**src/rtl/flag_branch_unit.sv**
```systemverilog
// flag_branch_unit
//   Consumer end of the ALU status flags. Holds the architectural NZVC
//   register, evaluates LEGv8 branch conditions (B.cond, CBZ, CBNZ, B) and
//   presents a registered taken/taken_valid pair to the PC-select logic. It
//   also keeps saturating counts of evaluated and taken branches.
//
// Parameters
//   FLAG_FWD  1: a B.cond issued with set_flags sees the live ALU flags,
//             0: it sees the stored flags_q
//   CNT_W     width of branch_count / taken_count
//
// Ports
//   clk, reset        clock; synchronous active-high reset
//   alu_negative/zero/overflow/carry_out   live ALU flags
//   set_flags         latch live flags into flags_q at this edge
//   br_valid          branch decision requested this cycle
//   br_kind           00 B.cond, 01 CBZ, 10 CBNZ, 11 B
//   br_cond           ARM condition code (B.cond only)
//   flags_q           stored {N,Z,V,C}
//   taken             registered decision (holds when no branch is evaluated)
//   taken_valid       result strobe
//   branch_count      evaluated branches, saturating
//   taken_count       taken branches, saturating
//
// Handshake: br_valid/taken_valid is a valid-only pipe with no ready. Every
// br_valid accepted at an edge (reset low) yields exactly one taken_valid=1
// cycle immediately after; back-to-back requests give back-to-back results.
module flag_branch_unit #(
  parameter int unsigned FLAG_FWD = 1,
  parameter int unsigned CNT_W    = 16
) (
  input  logic             clk,
  input  logic             reset,
  input  logic             alu_negative,
  input  logic             alu_zero,
  input  logic             alu_overflow,
  input  logic             alu_carry_out,
  input  logic             set_flags,
  input  logic             br_valid,
  input  logic [1:0]       br_kind,
  input  logic [3:0]       br_cond,
  output logic [3:0]       flags_q,
  output logic             taken,
  output logic             taken_valid,
  output logic [CNT_W-1:0] branch_count,
  output logic [CNT_W-1:0] taken_count
);

  localparam bit               FWD_EN  = (FLAG_FWD != 0);
  localparam logic [CNT_W-1:0] CNT_MAX = '1;
  localparam logic [CNT_W-1:0] CNT_ONE = {{(CNT_W-1){1'b0}}, 1'b1};

  localparam logic [1:0] KIND_BCOND = 2'b00;
  localparam logic [1:0] KIND_CBZ   = 2'b01;
  localparam logic [1:0] KIND_CBNZ  = 2'b10;
  localparam logic [1:0] KIND_B     = 2'b11;

  logic [3:0] live_flags;
  logic [3:0] eff_flags;
  logic       eff_n, eff_z, eff_v, eff_c;
  logic       cond_true;
  logic       decision;

  assign live_flags = {alu_negative, alu_zero, alu_overflow, alu_carry_out};

  // Forwarding lets a B.cond fused with the flag-setting op see its result.
  assign eff_flags = (FWD_EN && set_flags) ? live_flags : flags_q;
  assign {eff_n, eff_z, eff_v, eff_c} = eff_flags;

  always_comb begin
    cond_true = 1'b0;
    case (br_cond)
      4'h0: cond_true = eff_z;
      4'h1: cond_true = !eff_z;
      4'h2: cond_true = eff_c;
      4'h3: cond_true = !eff_c;
      4'h4: cond_true = eff_n;
      4'h5: cond_true = !eff_n;
      4'h6: cond_true = eff_v;
      4'h7: cond_true = !eff_v;
      4'h8: cond_true = eff_c && !eff_z;
      4'h9: cond_true = !eff_c || eff_z;
      4'hA: cond_true = (eff_n == eff_v);
      4'hB: cond_true = (eff_n != eff_v);
      4'hC: cond_true = !eff_z && (eff_n == eff_v);
      4'hD: cond_true = eff_z || (eff_n != eff_v);
      default: cond_true = 1'b1;  // AL and NV both always execute
    endcase
  end

  // CBZ/CBNZ test the register value passed straight through the ALU, so
  // they use the live zero flag, never flags_q.
  always_comb begin
    decision = 1'b0;
    case (br_kind)
      KIND_BCOND: decision = cond_true;
      KIND_CBZ:   decision = alu_zero;
      KIND_CBNZ:  decision = !alu_zero;
      KIND_B:     decision = 1'b1;
      default:    decision = 1'b0;
    endcase
  end

  always_ff @(posedge clk) begin
    if (reset) begin
      flags_q      <= 4'b0000;
      taken        <= 1'b0;
      taken_valid  <= 1'b0;
      branch_count <= '0;
      taken_count  <= '0;
    end else begin
      if (set_flags) begin
        flags_q <= live_flags;
      end
      taken_valid <= br_valid;
      if (br_valid) begin
        taken <= decision;
        if (branch_count != CNT_MAX) begin
          branch_count <= branch_count + CNT_ONE;
        end
        if (decision && (taken_count != CNT_MAX)) begin
          taken_count <= taken_count + CNT_ONE;
        end
      end
    end
  end

endmodule

```
**config.mk**
```make
export PLATFORM = asap7
export DESIGN_NAME = flag_branch_unit
export DESIGN_NICKNAME = d
export VERILOG_FILES = /design/src/rtl/flag_branch_unit.sv
export SDC_FILE = /design/constraint.sdc
export NUM_CORES = 1
export LEC_CHECK = 0
export BUFFER_PORTS_ARGS = -buffer_cell BUFx2_ASAP7_75t_R
export CAP_MARGIN = 40
export CORE_MARGIN = 1.2
export CORE_UTILIZATION = 60
export CORNER = TC
export CTS_BUF_LIST = BUFx4_ASAP7_75t_R
export CTS_CLUSTER_DIAMETER = 25
export DETAILED_ROUTE_END_ITERATION = 8
export GPL_TIMING_DRIVEN = 0
export PLACE_DENSITY_LB_ADDON = 0.2
export SETUP_SLACK_MARGIN = 40.0
export SLEW_MARGIN = 10
export SYNTH_ARGS = -nofsm -noshare
export SYNTH_HDL_FRONTEND = slang
export SYNTH_SLANG_ARGS = --single-unit
```
**constraint.sdc**
```tcl
# times in ps, capacitances in fF
create_clock -name clk -period 573 [get_ports clk]
set_input_delay 114.6 -clock clk [delete_from_list [all_inputs] [get_ports clk]]
set_output_delay 114.6 -clock clk [all_outputs]
set_load 1 [all_outputs]
```
==> results of run 1 <==
cell families after synthesis:
group                  Yosys count
AO/OA/AOI/OAI                   50
XOR/XNOR                         9
buffers and inverters           55
flip-flops                      38
AND/OR/NAND/NOR                 93
per-stage QoR:
step                hold slack (ps)  cells
finish                         62.9    352
CTS                            62.7    352
detailed placement             62.9    344
global placement               61.7    344
global route                   67.9    352
floorplan                      58.0    245
synth_stat cells:
cell type | n | share of area [%]
AO21x1 | 7 | 2.0
AND5x1 | 1 | 0.39
AND4x1 | 2 | 0.68
DFFHQNx1 | 38 | 37
OA31x2 | 1 | 0.73
BUFx2 | 8 | 1.9
OA211x2 | 11 | 4.3
AND2x2 | 14 | 4.1
OR3x2 | 1 | 0.34
BUFx6f | 1 | 0.49
NAND3x1 | 1 | 0.54
NOR3x1 | 1 | 0.54
AO31x2 | 1 | 0.78
OR5x1 | 4 | 1.6
AOI221x1 | 2 | 1.4
XOR2x2 | 1 | 0.54
NOR2x1 | 9 | 2.6
AO221x1 | 1 | 0.49
INVx1 | 46 | 6.7
OR4x1 | 6 | 2.0
NAND2x1 | 12 | 3.5
AOI21x1 | 3 | 1.2
OR2x2 | 10 | 2.9
OAI21x1 | 15 | 5.8
OA21x2 | 5 | 1.7
AOI22x1 | 2 | 0.97
AOI211x1 | 2 | 1.2
XNOR2x2 | 8 | 4.3
OR3x1 | 14 | 4.1
AND3x1 | 18 | 5.3
worst max-delay path, cell delays in order (launching register included):
cell,delay [ps]
DFFHQNx1,68
OR5x1,63
OR2x2,34
OR3x2,49
OR4x1,48
AND2x2,25
AOI22x1,24
BUFx2,39
OA211x2,33
power groups by stage:
stage	combinational (mW)	clock, mW	sequential, mW
after floorplan	0.0168	0	0.0848
after global placement	0.0222	0	0.0849
after detailed placement	0.0224	0	0.0850
after CTS	0.0225	0.0453	0.0816
after global routing	0.0236	0.0472	0.0818
final	0.0224	0.0452	0.0816
area by class of cell:
class / instances / area (µm²) / area share (%)
sequential: 38 / 11.1 / 31.0
clock inverter: 3 / 0.204 / 0.571
buffer: 9 / 0.729 / 2.04
timing repair buffer: 49 / 3.57 / 10.0
clock buffer: 5 / 0.510 / 1.43
inverter: 46 / 2.01 / 5.63
multi-input combinational: 152 / 16.2 / 45.2
tap: 50 / 1.46 / 4.08
layout by cell type, fill, tap and decap left out:
cell type and n:
BUFx2 57, INVx1 46, DFFHQNx1 38, AND3x1 18
OAI21x1 15, AND2x2 14, OR3x1 14, NAND2x1 12
OA211x2 11, OR2x2 10, NOR2x1 9, XNOR2x2 8
AO21x1 7, OR4x1 6, OA21x2 5, BUFx4 5
OR5x1 4, AOI21x1 3, AOI221x1 2, AOI22x1 2
AND4x1 2, AOI211x1 2, INVx2 2, XOR2x2 1
NAND3x1 1, AO31x2 1, NOR3x1 1, AO221x1 1
AND5x1 1, OA31x2 1, OR3x2 1, BUFx6f 1
INVx4 1
flip-flops by register name, indices dropped and copies added (netlist names):
name          flops
taken_valid       1
taken_count      16
taken             1
flags_q           4
branch_count     16
routing by layer:
| layer | share of wire (%) | GRT usage, % | wire [µm] | vias up |
|---|---|---|---|---|
| M5 | 4.1 | 2.73 | 22 | 0 |
| M1 | - | - | - | 930 |
| M3 | 46 | 14.0 | 247 | 147 |
| M7 | 0 | 0 | 0 | - |
| M2 | 39 | 16.5 | 213 | 1165 |
| M4 | 11 | 3.59 | 58 | 28 |
| M6 | 0 | 0 | 0 | 0 |
path summary, 6_finish.rpt:
path	start	end	slack (ps)
max	taken_count[2]	taken_count[8]	177
min	branch_count[14]	branch_count[14]	63
max reg2reg	taken_count[2]	taken_count[8]	177
min reg2reg	branch_count[14]	branch_count[14]	63
==> results.toml, run 1 <==
[status]
status = "finished clean"

[clock_network]
cts.repair.resized = 0
cts.clk_slew.worst_paths_ps = 24
clock_latency_ps = 56
postCtsSetupBuffers = 0
cts_root_buf = "BUFx4"
htreeDepth = 2
cts_made_buffers = 5
max-clock-path-buffers = 2
cts_tree = "built"
cts_sinks = 38
cts_hold_buf = 0

[routing]
drc = 0
drt.antenna.violating_nets = 0
drtIter0Drc = 14
totalWireLength_um = 542
wire_per_inst_um = 1.54
vias = 2270
vias_per_cell = 6.45
dr.pass1.iters = 4

[global_route]
grt_pass1_vias = 2025
grt_pass1_wl_um = 870
gr-usage-all-layers_pct = 7.53
grt_overflow = 0
grt_max_degree = 13

[placement]
post-place-ws_ps = 134
gp_congestion = 0.541
dpl-instance-area_um2 = 35.0
dp_hpwl_um = 431
place.port_buffers = 49

[power]
ir_drop_mv = 1.40
combPwrFrac_pct = 15.0
p_per_area_nw_per_um2 = 4180
p_total_mw = 0.149
p_seq_share_pct = 54.7
switchingPower_mw = 0.0410
swShare_pct = 27.5
pwr-share-clk_pct = 30.3
p_leak_nw = 32.7
power.internal_mw = 0.108

[setup_path]
path_class = "register to register"
worstPathArrival_ps = 442
worstPathRequired_ps = 619
r2r_cells = 8
end_kind = "register"
cp_max_fo = 10
cp-start-kind = "register"

[floorplan]
die_h_um = 9.47
num_rows = 25
core_area_um2 = 47.4
io_pins = 52
fp.dieW_um = 9.47
dieArea_um2 = 89.6
start_util_pct = 63.3

[timing]
fmax_ghz = 2.52
drv_slew = 0
finalSetupViolCount = 0
fin_crit_sh_pct = 69.1
hold_viol_final = 0
worst_pin_slew_ps = 50.7
final.setup.tns_ps = 0
slew_headroom_pct = 84.1
grt_setup_unrepaired = "no"
skew_ps = 3.36
fin_ws_ps = 177
layout_min_cycle_time_ps = 396

[yosys]
synth_compound_area_share_pct = 20.5
syn_area_per_cell_um2 = 0.122
ys_ff_latch = 38
synth_comb_area_leader = "simple AND/OR/NAND/NOR gates"
synthAdderAreaFrac_pct = 0
synthXorXnorAreaFrac_pct = 4.82
synthCells = 245
syn_nets = 259
synth_cell_type_count = 30
synth-simple-area-share_pct = 28.6
seq_area_frac_synth_pct = 37.0
yosys_warnings = 1
syn_area_um2 = 30.0

[cells_and_area]
stdcell_area_um2 = 35.7
drive_above_1_share_pct = 39.1
antenna_cells = 0
layout.nets = 315
areaGrowthSynthToFinish_pct = 19.2
post-route-util_pct = 75.4
n_fill_cell = 260

[worst_hold_path]
holdPathStages = 1
hold_path_class = "register to register"

[flow_run]
drv_cap = 0
(Power assumes the default switching activity.)
==> run 2: changes to the inputs <==
--- a/config.mk
+++ b/config.mk
@@ -8,7 +8,7 @@
 export BUFFER_PORTS_ARGS = -buffer_cell BUFx2_ASAP7_75t_R
 export CAP_MARGIN = 40
 export CORE_MARGIN = 1.2
-export CORE_UTILIZATION = 60
+export CORE_UTILIZATION = 56
 export CORNER = TC
 export CTS_BUF_LIST = BUFx4_ASAP7_75t_R
 export CTS_CLUSTER_DIAMETER = 25
==> constraint.sdc (replaced) <==
# times in ps, capacitances in fF
create_clock -name clk -period 400 [get_ports clk]
set_input_delay 80 -clock clk [delete_from_list [all_inputs] [get_ports clk]]
set_output_delay 80 -clock clk [all_outputs]
set_load 1 [all_outputs]
==> results.toml, run 2 (synthesized netlist as in run 1, its figures left out) <==
[floorplan]
die_h_um = 9.72
dieArea_um2 = 94.4
core_area_um2 = 50.8
io_pins = 52
start_util_pct = 59.0
num_rows = 26
fp.dieW_um = 9.72

[timing]
hold_viol_final = 0
skew_ps = 3.66
drv_slew = 0
fin_crit_sh_pct = 88.2
fin_hold_ws_ps = 48.3
final.setup.tns_ps = 0
grt_setup_unrepaired = "no"
layout_min_cycle_time_ps = 353
finalSetupViolCount = 0
worst_pin_slew_ps = 50.0
slew_headroom_pct = 84.4
fmax_ghz = 2.84

[cells_and_area]
n_fill_cell = 298
final_cell_mix = "53 x BUFx2, 46 x INVx1, 38 x DFFHQNx1, 19 x BUFx3, 18 x AND3x1"
top_regs = "branch_count x16, taken_count x16, flags_q x4"
final_common_cell = "BUFx2"
post-route-util_pct = 73.5
antenna_cells = 0
layout.nets = 331
drive_above_1_share_pct = 42.5
areaGrowthSynthToFinish_pct = 24.5
stdcell_area_um2 = 37.3
final_cells = 370

[routing]
drtIter0Drc = 31
top_layer_used = "M5"
drt.antenna.violating_nets = 0
dr.pass1.iters = 3
wire_per_inst_um = 1.50
m3WireLength_um = 258
wl_m4_um = 48
vias_per_cell = 6.24
m2_length_um = 220
vias = 2310
totalWireLength_um = 554
drc = 0

[setup_path]
worstPathRequired_ps = 452
worstReg2RegEnd = "taken_count[9]"
r2r_cells = 9
reg2reg_setup_slack_ps = 47
crit_slowest_cell = "DFFHQNx1"
end_kind = "register"
crit_chain = "OR5x1 > OR2x2 > OR3x2 > OR4x1 > AND2x2 > AOI22x1 > BUFx6f > OAI21x1 > OA211x2"
cp_max_fo = 5
cpPeakStageDelay_ps = 57
cp-start-kind = "register"
worstPathArrival_ps = 404
reg2reg_from = "taken_count[0]"
path_class = "register to register"

[clock_network]
cts_sinks = 38
cts_root_buf = "BUFx4"
cts_made_buffers = 5
htreeDepth = 2
cts.clk_slew.worst_paths_ps = 25
clock_latency_ps = 57
cts_tree = "built"
max-clock-path-buffers = 2

[placement]
dp_hpwl_um = 429
dpl-instance-area_um2 = 35.2
place.port_buffers = 49
gp_congestion = 0.537
dp_cells = 346

[global_route]
gr-usage-all-layers_pct = 7.36
grt_pass1_vias = 2192
grt_max_degree = 14
grt_pass1_wl_um = 946
grt_overflow = 0

[worst_hold_path]
min_to = "taken_count[14]"
min-delay-start = "reset"
hold_path_class = "input port to register"
holdPathStages = 2

[power]
p_per_area_nw_per_um2 = 5870
ir_drop_mv = 1.50
p_leak_nw = 35.9

[flow_run]
drv_cap = 0

[status]
status = "finished clean"
run 2: cell types whose count changed in the layout (fill, tap and decap cells not counted), sizes merged:
cell / previous run / this run
BUF: 63 / 79
run 2: metal layers:
layer | up-vias | global-route usage [%]
M7 | - | 0
M6 | 0 | 0
M5 | 0 | 3.00
M4 | 33 | 2.98
M3 | 125 | 13.8
M2 | 1189 | 16.1
M1 | 963 | -
run 2: power by group:
part / total (mW) / switching (mW) / internal, mW / leakage, nW
combinational: 0.0362 / 0.0181 / 0.0180 / 26.7
sequential: 0.116 / 0.00150 / 0.115 / 8.37
clock: 0.0669 / 0.0406 / 0.0263 / 0.878
run 2: worst max-delay path, delay by kind of cell (launching register included):
| family | cells | cell delay [ps] |
|---|---|---|
| DFF | 1 | 57 |
| buffers and inverters | 1 | 28 |
| AOI/OAI and AO/OA | 3 | 74 |
| and+or+nand+nor | 5 | 187 |
run 2: repair_timing:
action | in CTS | in global routing
pin swaps | 3 | 5
setup buffers | 7 | 8
hold buffers | 0 | 0
hold endpoints to repair | 0 | 0
cloned | 1 | 0
setup endpoints to repair | 13 | 8
resized for setup | 1 | 1
run 2: area by class of cell:
| type | instances | area (µm²) | area share (%) |
|---|---|---|---|
| tap | 52 | 1.52 | 4.06 |
| clock buffer | 5 | 0.510 | 1.37 |
| timing repair buffer | 65 | 4.97 | 13.3 |
| clock inverter | 3 | 0.248 | 0.664 |
| sequential | 38 | 11.1 | 29.7 |
| inverter | 46 | 2.01 | 5.39 |
| multi-input combinational | 152 | 16.2 | 43.3 |
| buffer | 9 | 0.816 | 2.19 |
run 2: how the worst max path moves through the flow:
stage	startpoint	end	slack [ps]	cells past startpoint
CTS	branch_count[3]	branch_count[13]	48	8
finish	taken_count[0]	taken_count[9]	47	9
global placement	taken_count[0]	taken_count[5]	11	9
global route	taken_count[4]	taken_count[9]	39	9
floorplan	taken_count[0]	taken_count[8]	29	9
detailed placement	taken_count[0]	taken_count[5]	12	9
run 2: metrics by stage:
stage | setup slack, ps | total power [mW]
after floorplan | 28.5 | 0.146
after CTS | 47.5 | 0.219
after global routing | 38.7 | 0.225
after global placement | 11.1 | 0.154
after detailed placement | 11.8 | 0.154
final | 47.3 | 0.219
==> run 3: changes to the inputs <==
--- a/config.mk
+++ b/config.mk
@@ -8,7 +8,7 @@
 export BUFFER_PORTS_ARGS = -buffer_cell BUFx2_ASAP7_75t_R
 export CAP_MARGIN = 40
 export CORE_MARGIN = 1.2
-export CORE_UTILIZATION = 56
+export CORE_UTILIZATION = 50
 export CORNER = TC
 export CTS_BUF_LIST = BUFx4_ASAP7_75t_R
 export CTS_CLUSTER_DIAMETER = 25
==> results.toml, run 3 (synthesized netlist as in run 1, its figures left out) <==
[status]
status = "finished clean"

[routing]
drtIter0Drc = 33
dr.pass1.iters = 2
vias_per_cell = 6.22
drt.antenna.violating_nets = 0
wire_per_inst_um = 1.52
vias = 2307
totalWireLength_um = 565
drc = 0

[floorplan]
core_area_um2 = 58.0
num_rows = 28
start_util_pct = 51.7
dieArea_um2 = 103
die_h_um = 10.1
io_pins = 52
fp.dieW_um = 10.1

[timing]
finalSetupViolCount = 0
fin_hold_ws_ps = 50.7
hold_viol_final = 0
fmax_ghz = 2.83
worst_pin_slew_ps = 50.9
grt_setup_unrepaired = "yes"
skew_ps = 3.55
slew_headroom_pct = 84.1
fin_crit_sh_pct = 88.5
drv_slew = 0
final.setup.tns_ps = 0
layout_min_cycle_time_ps = 354

[cells_and_area]
final_cell_mix = "53 x BUFx2, 46 x INVx1, 38 x DFFHQNx1, 18 x AND3x1, 16 x BUFx3"
final_common_cell = "BUFx2"
n_fill_cell = 354
seqCellArea_um2 = 11.1
layout.nets = 328
final_cells = 371
areaGrowthSynthToFinish_pct = 23.8
antenna_cells = 0
stdcell_area_um2 = 37.1
multi_input_area_um2 = 16.2
drive_above_1_share_pct = 41.6
top_regs = "branch_count x16, taken_count x16, flags_q x4"

[global_route]
grt_pass1_vias = 2175
gr-usage-all-layers_pct = 6.91
grt_pass1_wl_um = 908
grt_overflow = 0
grt_max_degree = 13

[clock_network]
cts_root_buf = "BUFx4"
cts_sinks = 38
cts.clk_slew.worst_paths_ps = 24
cts_hold_buf = 0
htreeDepth = 2
cts_tree = "built"
clock_latency_ps = 56
max-clock-path-buffers = 2
cts_made_buffers = 5

[flow_run]
drv_cap = 0

[worst_hold_path]
hold_path_class = "input port to register"

[placement]
gp_congestion = 0.545
place.port_buffers = 49
dp_hpwl_um = 427
dp_cells = 350
dpl-instance-area_um2 = 35.3

[setup_path]
cp-start-kind = "register"
end_kind = "register"
worstPathRequired_ps = 454
worstPathArrival_ps = 408
path_class = "register to register"
cp_max_fo = 5

[power]
ir_drop_mv = 1.67
p_leak_nw = 35.4
p_per_area_nw_per_um2 = 5810
[run 3: cell types whose count changed in the layout (fill, tap and decap cells not counted), sizes merged]
cell / before / now
BUF: 79 / 76
[run 3: final timing paths]
path | cells after the start | from | slack, ps | endpoint
worst max-delay path | 9 | taken_count[3] | 46 | taken_count[4]
worst min-delay path | 2 | reset | 51 | flags_q[2]
worst max register to register | 9 | taken_count[3] | 46 | taken_count[4]
worst min register to register | 1 | branch_count[14] | 61 | branch_count[14]
[run 3: cell type report]
cell class | count | share of cell area [%]
plain buffers | 9 | 2.20
clock inverters | 3 | 0.550
flip-flops and latches | 38 | 29.9
repair buffers | 62 | 12.7
clock buffers | 5 | 1.37
inverters | 46 | 5.42
well taps | 56 | 4.40
multi-input cells | 152 | 43.5
[run 3: power by group]
part / internal, mW / switching, mW / total [mW]
logic: 0.0170 / 0.0180 / 0.0350
clock network: 0.0251 / 0.0392 / 0.0643
registers: 0.115 / 0.00160 / 0.116
total: 0.157 / 0.0588 / 0.216
[run 3: repair_timing]
item | 4_1_cts | 5_1_grt
pin swaps | 3 | 3
setup buffers | 6 | 6
endpoints found under the setup margin | 16 | 11
resized for setup | 1 | 0
gates cloned | 1 | 0
[run 3: per-stage QoR]
step / utilization, % / setup slack (ps) / total power [mW]
after floorplan: - / 28.5 / 0.146
after global placement: 60.8 / 11.3 / 0.154
after detailed placement: 60.8 / 9.90 / 0.154
after CTS: 63.1 / 40.1 / 0.216
after global routing: 64.0 / 38.9 / 0.222
final: 64.0 / 46.1 / 0.216
[run 3: worst max-delay path, cell delays in order (launching register included)]
cell and delay [ps]:
DFFHQNx1 58, OR5x1 54, OR2x2 28, OR3x2 35, OR4x1 45, AND2x2 25
AOI22x1 28, BUFx3 33, OAI21x1 11, OA211x2 35
[run 3: layer usage]
metal | wire [µm] | global-route usage (%) | up-vias | part of all wire [%]
M7 | 0 | 0 | - | 0
M6 | 0 | 0 | 0 | 0
M5 | 28 | 2.51 | 0 | 5.0
M4 | 49 | 3.39 | 31 | 8.7
M3 | 258 | 13.0 | 98 | 46
M2 | 228 | 14.9 | 1222 | 40
M1 | - | - | 956 | -
